--- src/rtl/tlb_entry_state_pkg.sv ---
// Shared types and constants for the 4-entry TLB replacement-state slice.
package tlb_pkg;

  localparam int TLB_ENTRIES = 4;
  localparam int CNT_W       = 12;

  typedef enum logic [1:0] {
    IDLE   = 2'd0,
    LATCH  = 2'd1,
    COMMIT = 2'd2,
    RESP   = 2'd3
  } state_t;

  // Index of the lowest set bit; an all-zero vector maps to entry 0.
  function automatic logic [1:0] first_one(input logic [TLB_ENTRIES-1:0] v);
    first_one = 2'd0;
    for (int i = TLB_ENTRIES - 1; i >= 0; i--) begin
      if (v[i]) first_one = 2'(i);
    end
  endfunction

endpackage

--- src/rtl/tlb_entry_state_if.sv ---
// Upstream-facing bundle: lookup hits, flushes and the refill handshake.
// Refill handshake: a refill is accepted on a clk edge where refill_valid and
// refill_ready are both 1; refill_G must be stable while refill_valid is high,
// and refill_done pulses for one cycle with refill_entry once it is written.
interface tlb_entry_state_if;
  import tlb_pkg::*;

  logic                   hit_valid;
  logic [TLB_ENTRIES-1:0] hit_vec;
  logic                   refill_valid;
  logic                   refill_ready;
  logic                   refill_G;
  logic                   refill_done;
  logic [1:0]             refill_entry;
  logic                   flush;
  logic                   flush_all;

  modport master (
    output hit_valid, hit_vec, refill_valid, refill_G, flush, flush_all,
    input  refill_ready, refill_done, refill_entry
  );

  modport slave (
    input  hit_valid, hit_vec, refill_valid, refill_G, flush, flush_all,
    output refill_ready, refill_done, refill_entry
  );

endinterface

--- src/rtl/tlb_entry_state_acc_counter.sv ---
// Per-entry access counter: optional halving on an age tick, then a
// saturating increment; a load overrides both.
module tlb_acc_counter #(
  parameter int W = 12
) (
  input  logic         clk,
  input  logic         rst,
  input  logic         age_tick,
  input  logic         inc,
  input  logic         load,
  input  logic [W-1:0] load_val,
  output logic [W-1:0] cnt
);

  logic [W-1:0] base;

  assign base = age_tick ? (cnt >> 1) : cnt;

  always_ff @(posedge clk or posedge rst) begin
    if (rst) begin
      cnt <= '0;
    end else if (load) begin
      cnt <= load_val;
    end else if (inc && (base != '1)) begin
      cnt <= base + 1'b1;
    end else begin
      cnt <= base;
    end
  end

endmodule

--- src/rtl/tlb_entry_state.sv ---
// Replacement state for a 4-entry TLB: valid/PTE_G/access counts, aging,
// flushes, and the refill sequencer that writes the arbiter-chosen victim.
module tlb_entry_state import tlb_pkg::*; #(
  parameter int CNT_W      = 12,
  parameter int AGE_PERIOD = 1024,
  parameter int INIT_CNT   = 1
) (
  input  logic                 clk,
  input  logic                 rst,
  tlb_entry_state_if.slave     bus,
  input  logic [3:0]           entry_select,
  output logic                 entry0_valid,
  output logic [CNT_W-1:0]     entry0_acc_count,
  output logic                 entry0_PTE_G,
  output logic                 entry1_valid,
  output logic [CNT_W-1:0]     entry1_acc_count,
  output logic                 entry1_PTE_G,
  output logic                 entry2_valid,
  output logic [CNT_W-1:0]     entry2_acc_count,
  output logic                 entry2_PTE_G,
  output logic                 entry3_valid,
  output logic [CNT_W-1:0]     entry3_acc_count,
  output logic                 entry3_PTE_G,
  output state_t               state_dbg
);

  localparam int AGE_W = (AGE_PERIOD > 2) ? $clog2(AGE_PERIOD) : 1;

  logic [AGE_W-1:0]       age_cnt;
  logic                   age_tick;
  state_t                 state;
  logic                   g_q;
  logic [1:0]             victim;
  logic                   done_q;
  logic [1:0]             entry_q;
  logic                   commit;
  logic [TLB_ENTRIES-1:0] valid;
  logic [TLB_ENTRIES-1:0] pte_g;
  logic [CNT_W-1:0]       cnt [TLB_ENTRIES];

  assign age_tick = (age_cnt == AGE_W'(AGE_PERIOD - 1));

  always_ff @(posedge clk or posedge rst) begin
    if (rst) begin
      age_cnt <= '0;
    end else if (age_tick) begin
      age_cnt <= '0;
    end else begin
      age_cnt <= age_cnt + 1'b1;
    end
  end

  always_ff @(posedge clk or posedge rst) begin
    if (rst) begin
      state   <= IDLE;
      g_q     <= 1'b0;
      victim  <= 2'd0;
      done_q  <= 1'b0;
      entry_q <= 2'd0;
    end else begin
      case (state)
        IDLE: begin
          if (bus.refill_valid) begin
            g_q   <= bus.refill_G;
            state <= LATCH;
          end
        end
        LATCH: begin
          victim <= first_one(entry_select);
          state  <= COMMIT;
        end
        COMMIT: begin
          done_q  <= 1'b1;
          entry_q <= victim;
          state   <= RESP;
        end
        RESP: begin
          done_q <= 1'b0;
          state  <= IDLE;
        end
        default: state <= IDLE;
      endcase
    end
  end

  assign commit           = (state == COMMIT);
  assign bus.refill_ready = (state == IDLE);
  assign bus.refill_done  = done_q;
  assign bus.refill_entry = entry_q;
  assign state_dbg        = state;

  for (genvar i = 0; i < TLB_ENTRIES; i++) begin : g_entry
    logic is_victim;
    assign is_victim = commit && (victim == 2'(i));

    // The commit write wins over any flush landing in the same cycle.
    always_ff @(posedge clk or posedge rst) begin
      if (rst) begin
        valid[i] <= 1'b0;
        pte_g[i] <= 1'b0;
      end else if (is_victim) begin
        valid[i] <= 1'b1;
        pte_g[i] <= g_q;
      end else if (bus.flush_all || (bus.flush && !pte_g[i])) begin
        valid[i] <= 1'b0;
      end
    end

    tlb_acc_counter #(.W(CNT_W)) u_cnt (
      .clk      (clk),
      .rst      (rst),
      .age_tick (age_tick),
      .inc      (bus.hit_valid && bus.hit_vec[i] && valid[i]),
      .load     (is_victim),
      .load_val (CNT_W'(INIT_CNT)),
      .cnt      (cnt[i])
    );
  end

  assign entry0_valid     = valid[0];
  assign entry1_valid     = valid[1];
  assign entry2_valid     = valid[2];
  assign entry3_valid     = valid[3];
  assign entry0_PTE_G     = pte_g[0];
  assign entry1_PTE_G     = pte_g[1];
  assign entry2_PTE_G     = pte_g[2];
  assign entry3_PTE_G     = pte_g[3];
  assign entry0_acc_count = cnt[0];
  assign entry1_acc_count = cnt[1];
  assign entry2_acc_count = cnt[2];
  assign entry3_acc_count = cnt[3];

endmodule
--- src/flat_wrapper.sv ---
// flat-port wrapper written by rule: the top's interface ports become plain ports
module tlb_entry_state_flat import tlb_pkg::*;
#(
  parameter int CNT_W      = 12,
  parameter int AGE_PERIOD = 1024,
  parameter int INIT_CNT   = 1
)
  (clk, rst, entry_select, entry0_valid, entry0_acc_count, entry0_PTE_G, entry1_valid, entry1_acc_count, entry1_PTE_G, entry2_valid, entry2_acc_count, entry2_PTE_G, entry3_valid, entry3_acc_count, entry3_PTE_G, state_dbg, bus_hit_valid, bus_hit_vec, bus_refill_valid, bus_refill_G, bus_flush, bus_flush_all, bus_refill_ready, bus_refill_done, bus_refill_entry);
  tlb_entry_state_if bus_i ();
  input  logic clk;
  input  logic rst;
  input  logic [3:0] entry_select;
  output logic entry0_valid;
  output logic [CNT_W-1:0] entry0_acc_count;
  output logic entry0_PTE_G;
  output logic entry1_valid;
  output logic [CNT_W-1:0] entry1_acc_count;
  output logic entry1_PTE_G;
  output logic entry2_valid;
  output logic [CNT_W-1:0] entry2_acc_count;
  output logic entry2_PTE_G;
  output logic entry3_valid;
  output logic [CNT_W-1:0] entry3_acc_count;
  output logic entry3_PTE_G;
  output state_t state_dbg;
  input wire logic [$bits(bus_i.hit_valid)-1:0] bus_hit_valid;
  input wire logic [$bits(bus_i.hit_vec)-1:0] bus_hit_vec;
  input wire logic [$bits(bus_i.refill_valid)-1:0] bus_refill_valid;
  input wire logic [$bits(bus_i.refill_G)-1:0] bus_refill_G;
  input wire logic [$bits(bus_i.flush)-1:0] bus_flush;
  input wire logic [$bits(bus_i.flush_all)-1:0] bus_flush_all;
  output wire logic [$bits(bus_i.refill_ready)-1:0] bus_refill_ready;
  output wire logic [$bits(bus_i.refill_done)-1:0] bus_refill_done;
  output wire logic [$bits(bus_i.refill_entry)-1:0] bus_refill_entry;
  assign bus_i.hit_valid = bus_hit_valid;
  assign bus_i.hit_vec = bus_hit_vec;
  assign bus_i.refill_valid = bus_refill_valid;
  assign bus_i.refill_G = bus_refill_G;
  assign bus_i.flush = bus_flush;
  assign bus_i.flush_all = bus_flush_all;
  assign bus_refill_ready = bus_i.refill_ready;
  assign bus_refill_done = bus_i.refill_done;
  assign bus_refill_entry = bus_i.refill_entry;
  tlb_entry_state #(.CNT_W(CNT_W), .AGE_PERIOD(AGE_PERIOD), .INIT_CNT(INIT_CNT)) u_core (.clk(clk), .rst(rst), .bus(bus_i), .entry_select(entry_select), .entry0_valid(entry0_valid), .entry0_acc_count(entry0_acc_count), .entry0_PTE_G(entry0_PTE_G), .entry1_valid(entry1_valid), .entry1_acc_count(entry1_acc_count), .entry1_PTE_G(entry1_PTE_G), .entry2_valid(entry2_valid), .entry2_acc_count(entry2_acc_count), .entry2_PTE_G(entry2_PTE_G), .entry3_valid(entry3_valid), .entry3_acc_count(entry3_acc_count), .entry3_PTE_G(entry3_PTE_G), .state_dbg(state_dbg));
endmodule
--- config.mk ---
export PLATFORM = asap7
export DESIGN_NAME = tlb_entry_state_flat
export DESIGN_NICKNAME = d
export VERILOG_FILES = /design/src/rtl/tlb_entry_state_pkg.sv /design/src/rtl/tlb_entry_state_if.sv /design/src/rtl/tlb_entry_state_acc_counter.sv /design/src/rtl/tlb_entry_state.sv /design/src/flat_wrapper.sv
export SDC_FILE = /design/constraint.sdc
export NUM_CORES = 1
export LEC_CHECK = 0
export ABC_AREA = 1
export BUFFER_PORTS_ARGS = -buffer_cell BUFx2_ASAP7_75t_R
export CAP_MARGIN = 20
export CORE_MARGIN = 1
export CORE_UTILIZATION = 42
export CORNER = WC
export CTS_BUF_LIST = BUFx8_ASAP7_75t_R
export DETAILED_ROUTE_END_ITERATION = 16
export PLACE_DENSITY = 0.73
export SYNTH_ARGS = -nofsm -noshare
export SYNTH_HDL_FRONTEND = slang
export SYNTH_SLANG_ARGS = --single-unit
--- constraint.sdc ---
# times in ps, capacitances in fF
create_clock -name clk -period 770 [get_ports clk]
set_clock_uncertainty 20 [all_clocks]
set_input_delay 77 -clock clk [delete_from_list [all_inputs] [get_ports clk]]
set_output_delay 77 -clock clk [all_outputs]
set_load 2 [all_outputs]
--- asap7_excerpts/config.mk ---
# Some lines of asap7/config.mk
# The design's config.mk overrides what is set with ?=.
export DONT_USE_CELLS          = *x1p*_ASAP7* *xp*_ASAP7*
export DONT_USE_CELLS          += SDF* ICG*
export IO_PLACER_H             ?= M4
export IO_PLACER_V             ?= M5
export MIN_ROUTING_LAYER       ?= M2
export MIN_CLK_ROUTING_LAYER   ?= M4
export MAX_ROUTING_LAYER       ?= M7
--- asap7_excerpts/tech.lef ---
# Some lines of asap7/lef/asap7_tech_1x_201209.lef
LAYER M2
  TYPE ROUTING ;
  DIRECTION HORIZONTAL ;
  WIDTH 0.018 ;
  PITCH 0.045 0.036 ;
END M2
LAYER M3
  TYPE ROUTING ;
  DIRECTION VERTICAL ;
  PITCH 0.036 ;
  WIDTH 0.018 ;
END M3
LAYER M4
  TYPE ROUTING ;
  DIRECTION HORIZONTAL ;
  PITCH 0.048 ;
  WIDTH 0.024 ;
END M4
LAYER M5
  TYPE ROUTING ;
  DIRECTION VERTICAL ;
  PITCH 0.048 ;
  WIDTH 0.024 ;
END M5
LAYER M6
  TYPE ROUTING ;
  DIRECTION HORIZONTAL ;
  PITCH 0.064 ;
  WIDTH 0.032 ;
END M6
LAYER M7
  TYPE ROUTING ;
  DIRECTION VERTICAL ;
  PITCH 0.064 ;
  WIDTH 0.032 ;
  TYPE ROUTING ;
  DIRECTION VERTICAL ;
END M7
# Some lines of asap7/lef/asap7sc7p5t_28_R_1x_220121a.lef
SITE asap7sc7p5t
  CLASS CORE ;
  SIZE 0.054 BY 0.270 ;
END asap7sc7p5t
--- asap7_excerpts/setRC.tcl ---
# Some lines of asap7/setRC.tcl
# kohm/um and fF/um, for estimates until the routed wires are extracted.
set_layer_rc -layer M2 -resistance 4.62311E-02 -capacitance 1.84542E-01
set_layer_rc -layer M3 -resistance 3.63251E-02 -capacitance 1.53955E-01
set_layer_rc -layer M4 -resistance 2.03083E-02 -capacitance 1.89434E-01
set_layer_rc -layer M5 -resistance 1.93005E-02 -capacitance 1.71593E-01
set_layer_rc -layer M6 -resistance 1.18619E-02 -capacitance 1.76146E-01
set_layer_rc -layer M7 -resistance 1.25311E-02 -capacitance 1.47030E-01
set_wire_rc -signal -resistance 3.23151E-02 -capacitance 1.73323E-01
set_wire_rc -clock -resistance 5.13971E-02 -capacitance 1.44549E-01
--- asap7_excerpts/cells.lib ---
/* Parts of the Liberty data used for synthesis and timing (excerpt, values as in the source).
   Cells: for some kinds of gate, the type with the most total area after synthesis of the first
   run. It also covers part of the worst setup path after layout of the first run. Delay tables are
   given for some arcs of that path. Further tables are examples, with their first few index points
   only. All files have the units and conditions of the first. Other cells, attributes and tables
   are omitted. */
/* asap7/lib/NLDM/asap7sc7p5t_AO_RVT_SS_nldm_211120.lib.gz */
library (asap7sc7p5t_AO_RVT_SS_nldm_211120) {
  delay_model : table_lookup;
  capacitive_load_unit (1,ff);
  leakage_power_unit : "1pW";
  time_unit : "1ps";
  voltage_unit : "1V";
  nom_temperature : 100;
  nom_voltage : 0.63;
  operating_conditions (PVT_0P63V_100C) {
    process : 1;
    temperature : 100;
    voltage : 0.63;
  }
  power_lut_template (power_template_7x7_x1) {
    variable_1 : input_transition_time;
    variable_2 : total_output_net_capacitance;
  }
  cell (AOI21x1_ASAP7_75t_R) {
    area : 0.11664;
    leakage_power () {
      value : 1808.77;
    }
    pin (Y) {
      direction : output;
      function : "(!A1 * !B) + (!A2 * !B)";
      internal_power () {
        related_pin : "B";
        when : "(!A1 * !A2)";
        rise_power (power_template_7x7_x1) {
          index_1 ("5, 10");
          index_2 ("0.36, 0.72");
          values ( \
            "0.200652, 0.203109", \
            "0.197194, 0.198497" \
          );
        }
      }
    }
    pin (A1) {
      direction : input;
      capacitance : 1.02945;
    }
    pin (A2) {
      direction : input;
      capacitance : 0.885352;
    }
    pin (B) {
      direction : input;
      capacitance : 1.06635;
    }
  }
}
/* asap7/lib/NLDM/asap7sc7p5t_SEQ_RVT_SS_nldm_220123.lib */
library (asap7sc7p5t_SEQ_RVT_SS_nldm_220123) {
  lu_table_template (delay_template_7x7) {
    variable_1 : input_net_transition;
    variable_2 : total_output_net_capacitance;
  }
  power_lut_template (passive_power_template_7x1) {
    variable_1 : input_transition_time;
  }
  cell (DFFASRHQNx1_ASAP7_75t_R) {
    area : 0.37908;
    leakage_power () {
      value : 4004.39;
    }
    pin (QN) {
      direction : output;
      function : "IQN";
      timing () {
        related_pin : "CLK";
        timing_sense : non_unate;
        timing_type : rising_edge;
        cell_fall (delay_template_7x7) {
          index_1 ("5, 10, 20, 40, 80, 160, 320");
          index_2 ("0.72, 1.44, 2.88, 5.76, 11.52, 23.04, 46.08");
          values ( \
            "80.3453, 89.6984, 103.894, 124.444, 157.11, 215.258, 327.35", \
            "82.1774, 91.5516, 105.75, 126.286, 158.988, 217.08, 329.112", \
            "85.879, 95.2297, 109.433, 129.978, 162.66, 220.817, 332.963", \
            "92.7843, 102.134, 116.347, 136.878, 169.595, 227.733, 339.94", \
            "103.8, 113.186, 127.4, 147.952, 180.674, 238.76, 350.848", \
            "119.48, 128.851, 143.06, 163.615, 196.357, 254.443, 366.515", \
            "141.763, 151.05, 165.217, 185.76, 218.484, 276.574, 388.898" \
          );
        }
      }
    }
    pin (CLK) {
      direction : input;
      capacitance : 0.433982;
      internal_power () {
        when : "(!D * !RESETN * !SETN * !QN)";
        rise_power (passive_power_template_7x1) {
          index_1 ("5, 10, 20");
          values ( \
            "0.212268, 0.210696, 0.208206" \
          );
        }
      }
    }
    pin (D) {
      direction : input;
      capacitance : 0.527811;
    }
    pin (RESETN) {
      direction : input;
      capacitance : 0.704025;
    }
    pin (SETN) {
      direction : input;
      capacitance : 1.02641;
    }
    ff (IQN,IQNN) {
      clear : "!SETN";
      clocked_on : "CLK";
      next_state : "!D";
      preset : "!RESETN";
    }
  }
}
/* asap7/lib/NLDM/asap7sc7p5t_SIMPLE_RVT_SS_nldm_211120.lib.gz */
library (asap7sc7p5t_SIMPLE_RVT_SS_nldm_211120) {
  lu_table_template (delay_template_7x7_x1) {
    variable_1 : input_net_transition;
    variable_2 : total_output_net_capacitance;
  }
  cell (NAND2x1_ASAP7_75t_R) {
    area : 0.08748;
    leakage_power () {
      value : 1019.9;
    }
    pin (Y) {
      direction : output;
      function : "(!A) + (!B)";
      timing () {
        related_pin : "A";
        timing_sense : negative_unate;
        timing_type : combinational;
        cell_rise (delay_template_7x7_x1) {
          index_1 ("5, 10, 20, 40, 80, 160, 320");
          index_2 ("0.72, 1.44, 2.88, 5.76, 11.52, 23.04, 46.08");
          values ( \
            "15.0962, 19.883, 29.2549, 47.7918, 84.6969, 158.391, 305.688", \
            "16.7544, 21.5823, 30.9931, 49.4975, 86.3887, 160.096, 307.408", \
            "20.3222, 25.1208, 34.5319, 53.1347, 90.0094, 163.691, 310.89", \
            "27.0473, 32.5429, 42.1174, 60.3528, 97.3364, 171.251, 318.23", \
            "36.5192, 44.0199, 56.3233, 75.6876, 112.783, 186.234, 333.076", \
            "49.6106, 59.9014, 76.6312, 102.907, 143.096, 216.843, 363.528", \
            "67.8863, 81.7722, 104.887, 140.586, 195.538, 278.349, 425.004" \
          );
        }
      }
    }
    pin (A) {
      direction : input;
      capacitance : 0.924899;
    }
    pin (B) {
      direction : input;
      capacitance : 0.924444;
    }
  }
  cell (NOR2x1_ASAP7_75t_R) {
    area : 0.08748;
    pin (Y) {
      direction : output;
      function : "(!A * !B)";
      timing () {
        related_pin : "B";
        timing_sense : negative_unate;
        timing_type : combinational;
        cell_fall (delay_template_7x7_x1) {
          index_1 ("5, 10, 20, 40, 80, 160, 320");
          index_2 ("0.72, 1.44, 2.88, 5.76, 11.52, 23.04, 46.08");
          values ( \
            "10.1934, 13.9223, 20.9734, 34.9962, 62.8774, 118.555, 229.875", \
            "11.8605, 15.5936, 22.746, 36.7519, 64.6009, 120.45, 231.687", \
            "15.4593, 19.281, 26.4083, 40.5106, 68.3756, 124.102, 235.211", \
            "20.5977, 25.8017, 33.9297, 48.0459, 75.9674, 131.651, 242.712", \
            "27.8939, 35.2207, 46.3748, 63.4005, 91.3216, 146.939, 257.706", \
            "38.4387, 48.4326, 64.1508, 87.6635, 122.453, 178.686, 287.481", \
            "53.7454, 67.3051, 89.0294, 120.683, 169.392, 239.551, 352.34" \
          );
        }
      }
    }
    pin (A) {
      direction : input;
      capacitance : 0.940205;
    }
    pin (B) {
      direction : input;
      capacitance : 0.955654;
    }
  }
}
; Cells and area after synthesis of the first run, for the excerpt's cell types
[synth_cells_by_type]
columns = cell_type, count, area_um2
row1 = DFFASRHQNx1, 74, 28.052
row2 = AOI21x1, 86, 10.031
row3 = NAND2x1, 78, 6.823
row4 = NOR2x1, 74, 6.474
row5 = types not in the excerpt (23), 318, 30.326
row6 = total, 630, 81.706

; Cell delays on the worst setup path of the routed design of the first run
; Loads are pin plus wire capacitance. Wire resistance can move a delay away from a plain table lookup.
[layout_path_start]
path_kind = register to register
launch_clk_at_ps = 76.3
[layout_arcs]
columns = cell_type, pins, edges, input_wire_delay_ps, input_transition_ps, load_cap_fF, arc_delay_ps, t_out_ps
row1 = DFFASRHQNx1, CLK to QN, rise to fall, 0.0, 24.3, 3.60, 115.8, 192.1
row2 = NOR2x2, A to Y, fall to rise, 0.5, 68.5, 3.33, 33.5, 226.0
row3 = NAND2x2, A to Y, rise to fall, 0.3, 42.3, 5.63, 29.5, 255.9
row4 = NOR3x1, A to Y, fall to rise, 0.4, 37.4, 10.30, 83.8, 340.0
row5 = BUFx6f, A to Y, rise to rise, 0.5, 162.0, 16.80, 71.2, 411.7
row6 = AOI211x1, A1 to Y, rise to fall, 2.2, 52.1, 3.20, 54.4, 468.3
row7 = NAND2x1, A to Y, fall to rise, 0.4, 79.2, 2.27, 50.8, 519.5
row8 = NOR2x2, B to Y, rise to fall, 0.3, 57.2, 4.84, 36.3, 556.1
row9 = AOI21x1, A2 to Y, fall to rise, 0.2, 43.9, 6.65, 62.4, 618.7
row10 = BUFx6f, A to Y, rise to rise, 0.4, 107.9, 9.09, 53.9, 673.0
row11 = NOR2x1, B to Y, rise to fall, 1.8, 32.1, 1.13, 21.2, 696.0
row12 = OAI21x1, A1 to Y, fall to rise, 0.1, 28.2, 0.58, 20.7, 716.8
[layout_path_end]
arrival_ps = 716.9
required_time_ps = 793.6
path_slack_ps = 76.7

==> flow_metrics.tcl, run 1 <==
set metrics [dict create \
    ant_nets 0 \
    postCtsSetupBuffers 0 \
    wl_um 1540 \
    ys_warn_count 1 \
    crit_fanout 18 \
    vias 5772 \
    grt_overflow 0 \
    n_antenna_cell 0 \
    slew_viol_final 0 \
    ys_seq_area_share_pct 34.3 \
    fin_area_sq_um 96.1 \
    rr_worst_depth 11 \
    cts_sinks 74 \
    irDropWorstVdd_uv 1300 \
    drtIter0Drc 69 \
    track_usage_pct 7.78 \
    maxCapViolations 0 \
    crit_end "u_core.g_entry[3].u_cnt.cnt[0]$_DFF_PP0_" \
    via_per_inst 6.42 \
    worstPathRequired_ps 794 \
    dp.cells 883 \
    start_kind "flip-flop" \
    wl_per_cell_um 1.72 \
    rrSetupSlack_ps 77 \
    place_hpwl_um 1220 \
    rsz0062_at_grt "false" \
    worstReg2RegStart "u_core.age_cnt[0]$_DFF_PP0_" \
    htreeDepth 3 \
    portBuffers 76 \
    final-seq-area_sq_um 28.1 \
    start_util_pct 42.8 \
    fmax_mhz 1440 \
    detail_route.first_pass.iterations 4 \
    yosys_register_bits 74 \
    die_h_um 15.9 \
    grt_pass1_vias 5327 \
    synth_cells 630 \
    cts_buffer_depth 2 \
    finalCritPeriodShare_pct 90.0 \
    end_kind "flip-flop" \
    fp.dieArea_sq_um 254 \
    n_fill_cell 1063 \
    post_dp_cell_area_sq_um 93.8 \
    timing.critical_path.from "u_core.age_cnt[0]$_DFF_PP0_" \
    drc 0 \
    final_nets 807 \
    worst_slew_pin_slew_ps 220 \
    cts.reportedPaths.clkPinSlew_ps 24 \
    status "finished, final reports clean" \
    power_leakage_nw 1060 \
    drive_gt1_share_pct 23.0 \
    routabilityCongestion 0.561 \
    root_buffer "BUFx8" \
    coreArea_sq_um 191 \
    grt_pass1_wl_um 2530 \
    multiInputGateArea_sq_um 46.8 \
    fp-row-count 51 \
    hold_viol_final 0 \
    cts.repair.resized 0 \
    powerDensity_mw_per_mm2 3970 \
    clock_latency_ps 78 \
    grt_max_degree 46 \
    arrival_ps 717 \
    fin_crit_ps 693 \
    syn_to_final_growth_pct 17.6 \
    die_x_um 15.9 \
    synth_area_sq_um 81.7 \
    setup_tns_ps 0 \
    critPathKind "reg2reg" \
    postSynthAreaPerCell_sq_um 0.130 \
    slew_headroom_pct 31.4 \
    hp-class "in2reg" \
    fin_cells 899 \
    hold_buffers 0 \
    setup_viol 0 \
    r2r-end "u_core.g_entry[3].u_cnt.cnt[0]$_DFF_PP0_" \
    ios 77 \
    cts-buffers-inserted 9 \
    cts_tree "done" \
    synthDistinctLibCells 27 \
]
-- through the flow --
step                total power (W)  utilization, %  hold WS (ps)  setup slack [ps]
global route               0.000399            50.3          14.1              44.0
CTS                        0.000384            50.3          15.9              75.5
finish                     0.000381            50.3          18.7              76.7
floorplan                  0.000270               -          66.1               159
detailed placement         0.000311            49.1          70.0              77.7
global placement           0.000309            49.1          68.6              88.3
-- worst min-delay path by stage --
stage,to,depth (start not counted),slack [ps],startpoint
after floorplan,u_core.age_cnt[0]$_DFF_PP0_,0,66,u_core.age_cnt[0]$_DFF_PP0_
after global placement,u_core.age_cnt[0]$_DFF_PP0_,0,69,u_core.age_cnt[0]$_DFF_PP0_
after detailed placement,u_core.age_cnt[0]$_DFF_PP0_,0,70,u_core.age_cnt[0]$_DFF_PP0_
after CTS,u_core.state_dbg[0]$_DFFE_PP0P_,2,16,bus_refill_valid
after global routing,u_core.state_dbg[0]$_DFFE_PP0P_,2,14,bus_refill_valid
final,u_core.state_dbg[0]$_DFFE_PP0P_,2,19,bus_refill_valid
-- Yosys cell counts --
cell	number	share of area, %
NOR2x1	74	7.9
AND5x1	1	0.14
BUFx4f	1	0.14
AO22x1	1	0.16
INVx2	5	0.36
AO32x1	1	0.14
XNOR2x2	12	2.4
OAI21x1	43	6.1
AOI21x1	86	12
TIEHIx1	1	0.054
XOR2x2	21	4.1
NAND2x1	78	8.4
BUFx3	4	0.43
AO21x1	29	3.1
NOR3x1	5	0.98
OR2x2	1	0.11
OA21x2	7	0.87
BUFx2	14	1.2
INVx1	101	5.4
DFFASRHQNx1	74	34
NAND2x2	3	0.54
BUFx6f	4	0.71
AND3x1	19	2.0
AOI211x1	25	5.4
NAND3x1	4	0.79
NOR2x2	3	0.54
AND2x2	13	1.4
-- report_power, final --
| group | internal (W) | switching (W) |
|---|---|---|
| combinational | 0.0000781 | 0.000107 |
| clock | 0.0000373 | 0.0000354 |
| sequential | 0.000101 | 0.0000216 |
| total | 0.000216 | 0.000164 |
-- area by class of cell --
class	count	share of cell area [%]
multi-input combinational	426	48.8
sequential	74	29.2
clock inverter	6	0.516
tap	102	3.10
timing repair buffer	101	8.30
tie	74	3.37
inverter	106	4.93
clock buffer	10	1.82
-- cell usage in the layout, fill, tap and decap left out, drive strengths merged, types with 4 or more instances in the layout --
cell type / synthesis / layout
XNOR2: 12 / 12
INV: 106 / 112
AOI21: 86 / 86
OA21: 7 / 7
NOR3: 5 / 5
NAND2: 81 / 81
TIEHI: 1 / 74
AO21: 29 / 29
BUF: 23 / 111
AND3: 19 / 19
AOI211: 25 / 25
XOR2: 21 / 21
DFFASRHQN: 74 / 74
OAI21: 43 / 43
AND2: 13 / 13
NOR2: 77 / 77
NAND3: 4 / 4
-- cell families (layout without fill, tap and decap cells) --
group	Yosys count	count (layout)	share of synthesized area [%]
other	1	74	0.0535
and+or+nand+nor	201	201	22.8
DFF	74	74	34.3
buffers and inverters	129	223	8.30
xor gates and xnor gates	33	33	6.48
AOI/OAI and AO/OA	192	192	28.1
-- state kept, by name, summed over array words and instances (netlist names) --
register and flops:
u_core.state_dbg 2, u_core.entry1_valid 1, u_core.bus.refill_done 1, u_core.entry0_valid 1, u_core.entry0_PTE_G 1, u_core.entry3_valid 1, u_core.entry3_PTE_G 1, u_core.entry2_valid 1
u_core.g_q 1, u_core.age_cnt 10, u_core.g_entry.u_cnt.cnt 48, u_core.entry1_PTE_G 1, u_core.victim 2, u_core.entry2_PTE_G 1, u_core.bus.refill_entry 2
-- worst max-delay path, stage by stage (launching register included) --
cell	delay, ps
DFFASRHQNx1	116
NOR2x2	33
NAND2x2	30
NOR3x1	84
BUFx6f	71
AOI211x1	54
NAND2x1	51
NOR2x2	36
AOI21x1	62
BUFx6f	54
NOR2x1	21
OAI21x1	21
-- per-layer routing --
layer  track usage (%)  wire length, um
M7                   0                0
M6                   0                0
M5                2.13               41
M4                2.70              145
M3                14.8              738
M2                18.5              618
No activity file was read; power rests on OpenSTA's default activity.
==> inputs of run 2 (changes only) <==
--- a/config.mk
+++ b/config.mk
@@ -5,7 +5,7 @@
 export SDC_FILE = /design/constraint.sdc
 export NUM_CORES = 1
 export LEC_CHECK = 0
-export ABC_AREA = 1
+export ABC_AREA = 0
 export BUFFER_PORTS_ARGS = -buffer_cell BUFx2_ASAP7_75t_R
 export CAP_MARGIN = 20
 export CORE_MARGIN = 1
==> flow_metrics.tcl, run 2 <==
set metrics [dict create \
    status "finished, final reports clean" \
    place_hpwl_um 1150 \
    pwr-share-clk_pct 22.6 \
    setup_tns_ps 0 \
    synth_ff_type "DFFASRHQNx1" \
    critPathKind "reg2reg" \
    finalCritPeriodShare_pct 93.6 \
    wl_um 1530 \
    min_from "entry_select[0]" \
    synth_area_sq_um 73.8 \
    ys_warn_count 1 \
    largest_reg_flops 48 \
    hp-class "in2reg" \
    htreeDepth 3 \
    die_h_um 15.3 \
    synth_top_cell_area_share_pct 38.0 \
    cts_tree "done" \
    wl_per_cell_um 1.93 \
    fmax_mhz 1390 \
    setup_viol 0 \
    worst_slew_pin_slew_ps 232 \
    drtIter0Drc 217 \
    synthDistinctLibCells 37 \
    p_switching_w 0.000124 \
    end_kind "flip-flop" \
    p_int_w 0.000191 \
    grt_max_degree 52 \
    maxCapViolations 0 \
    coreArea_sq_um 171 \
    irDropWorstVdd_uv 1100 \
    ys_seq_area_share_pct 38.0 \
    swShare_pct 39.2 \
    hold_path_depth 3 \
    via_per_inst 7.08 \
    die_x_um 15.3 \
    m4WireLength_um 114 \
    ios 77 \
    root_buffer "BUFx8" \
    rsz0062_at_grt "false" \
    grt_pass1_vias 5195 \
    n_antenna_cell 0 \
    hold_buffers 0 \
    yosysMostFrequentCell "INVx1" \
    path_cells "OR4x1 > OR3x1 > BUFx3 > AND5x1 > AO21x1 > OR5x1 > OA211x2" \
    rr_worst_depth 7 \
    cts-buffers-inserted 9 \
    postCtsSetupBuffers 0 \
    portBuffers 76 \
    cts_buffer_depth 2 \
    start_util_pct 43.2 \
    drc 0 \
    dp.cells 775 \
    detail_route.first_pass.iterations 4 \
    largestRegisters "u_core.g_entry.u_cnt.cnt x48, u_core.age_cnt x10" \
    syn_to_final_growth_pct 16.1 \
    yosysTopAreaCell "DFFASRHQNx1" \
    fp-row-count 48 \
    worstReg2RegStart "u_core.age_cnt[0]$_DFF_PP0_" \
    powerDensity_mw_per_mm2 3680 \
    cts.repair.resized 0 \
    cpPeakStageDelay_ps 119 \
    clock_latency_ps 77 \
    final_nets 705 \
    dr_wl_m3_um 795 \
    drive_gt1_share_pct 35.3 \
    slew_viol_final 0 \
    fin_crit_ps 721 \
    grt_pass1_wl_um 2470 \
    hold_viol_final 0 \
    ys_top_cells_by_count "INVx1 (76), DFFASRHQNx1 (74), AND2x2 (56)" \
    wl_m2_um 562 \
    arrival_ps 769 \
    yosys_register_bits 74 \
    pwr-share-comb_pct 40.8 \
    fin_cells 791 \
    power_leakage_nw 1010 \
    final_common_cell "BUFx2" \
    start_kind "flip-flop" \
    slew_headroom_pct 27.6 \
    ant_nets 0 \
    worstPathRequired_ps 819 \
    async_flop_share_pct 100 \
    grt_overflow 0 \
    postLayoutCoreUtil_pct 50.2 \
    track_usage_pct 8.14 \
    rrSetupSlack_ps 49 \
    vias 5603 \
    largest_register "u_core.g_entry.u_cnt.cnt" \
    slowest_stage "DFFASRHQNx1" \
    power_frac_seq_pct 36.6 \
    cts_sinks 74 \
    cts.reportedPaths.clkPinSlew_ps 26 \
    synthTopCellsByArea "DFFASRHQNx1 (38%), AND2x2 (6.6%), AO21x1 (5.0%)" \
    fp.dieArea_sq_um 233 \
    timing.critical_path.from "u_core.age_cnt[0]$_DFF_PP0_" \
    mostFrequentLayoutCells "BUFx2 (81), INVx1 (75), DFFASRHQNx1 (74), TIEHIx1 (74), AND2x2 (56)" \
    crit_fanout 29 \
    routabilityCongestion 0.580 \
    postSynthAreaPerCell_sq_um 0.132 \
    synth_cells 557 \
]
## run 2: cell count changes in the layout (fill, tap and decap cells not counted), moves of 13 or more
cell | previous run | this run
NAND2x1 | 78 | 24
OAI21x1 | 43 | 15
OR3x1 | 0 | 31
AOI21x1 | 86 | 15
AOI211x1 | 25 | 9
OR4x1 | 0 | 21
AND2x2 | 13 | 56
NOR2x1 | 74 | 14
INVx1 | 100 | 75
AO21x1 | 29 | 42
OA21x2 | 7 | 20
OA211x2 | 0 | 18
## run 2: path summary, 6_finish.rpt
path / end
hold reg to reg: u_core.bus.refill_entry[1]$_DFFE_PP0P_
setup / recovery: u_core.g_entry[2].u_cnt.cnt[6]$_DFF_PP0_
max in group asynchronous: u_core.g_entry[2].u_cnt.cnt[1]$_DFF_PP0_
setup reg to reg: u_core.g_entry[2].u_cnt.cnt[6]$_DFF_PP0_
min in group asynchronous: u_core.bus.refill_entry[0]$_DFFE_PP0P_
hold / removal: u_core.victim[0]$_DFFE_PP0P_
## run 2: power by group through the flow
stage | logic (W) | registers, W | clock network [W]
after global routing | 0.000135 | 0.000117 | 0.0000759
after global placement | 0.000128 | 0.000116 | 0
final | 0.000129 | 0.000115 | 0.0000713
after CTS | 0.000129 | 0.000115 | 0.0000725
after detailed placement | 0.000129 | 0.000117 | 0
after floorplan | 0.000103 | 0.000112 | 0
## run 2: layout make-up
cell class / count / area (sq um)
well taps: 96 / 2.80
tie cells: 74 / 3.24
fillers: 921 / 85.1
repair buffers: 84 / 6.23
clock inverters: 7 / 0.846
clock buffers: 9 / 1.57
inverters: 76 / 3.35
flip-flops and latches: 74 / 28.1
multi-input cells: 371 / 39.6
## run 2: critical path, delay by kind of cell (launching register included)
family / cells / cell delay [ps]
buffers and inverters: 1 / 88
AND/OR/NAND/NOR: 4 / 364
AO/OA/AOI/OAI: 2 / 111
flip-flops: 1 / 119
## run 2: logic make-up (layout without fill, tap and decap cells)
logic type,after synthesis,after routing,synth area share [%]
AOI/OAI and AO/OA,136,136,21.3
xor gates and xnor gates,28,28,6.11
buffers and inverters,111,176,8.24
DFF,74,74,38.0
other,1,74,0.0593
and+or+nand+nor,207,207,26.3
## run 2: stage by stage
stage	hold slack, ps	power [W]	cell area (sq um)	setup WS, ps
3_5_place_dp	70.1	0.000246	83.3	61.2
4_1_cts	12.1	0.000317	85.7	55.7
3_3_place_gp	66.4	0.000244	83.3	74.6
2_1_floorplan	61.3	0.000214	77.0	119
6_report	13.5	0.000315	85.7	49.3
5_1_grt	10.3	0.000328	85.7	32.1
## run 2: metal layers
metal  part of all wire, %  vias to the layer above  global-route usage (%)
M7                       0                        -                       0
M6                       0                        0                       0
M5                     3.7                        0                    2.72
M4                     7.5                       67                    1.99
M3                      52                      356                    17.1
M2                      37                     3081                    17.8
M1                       -                     2099                       -
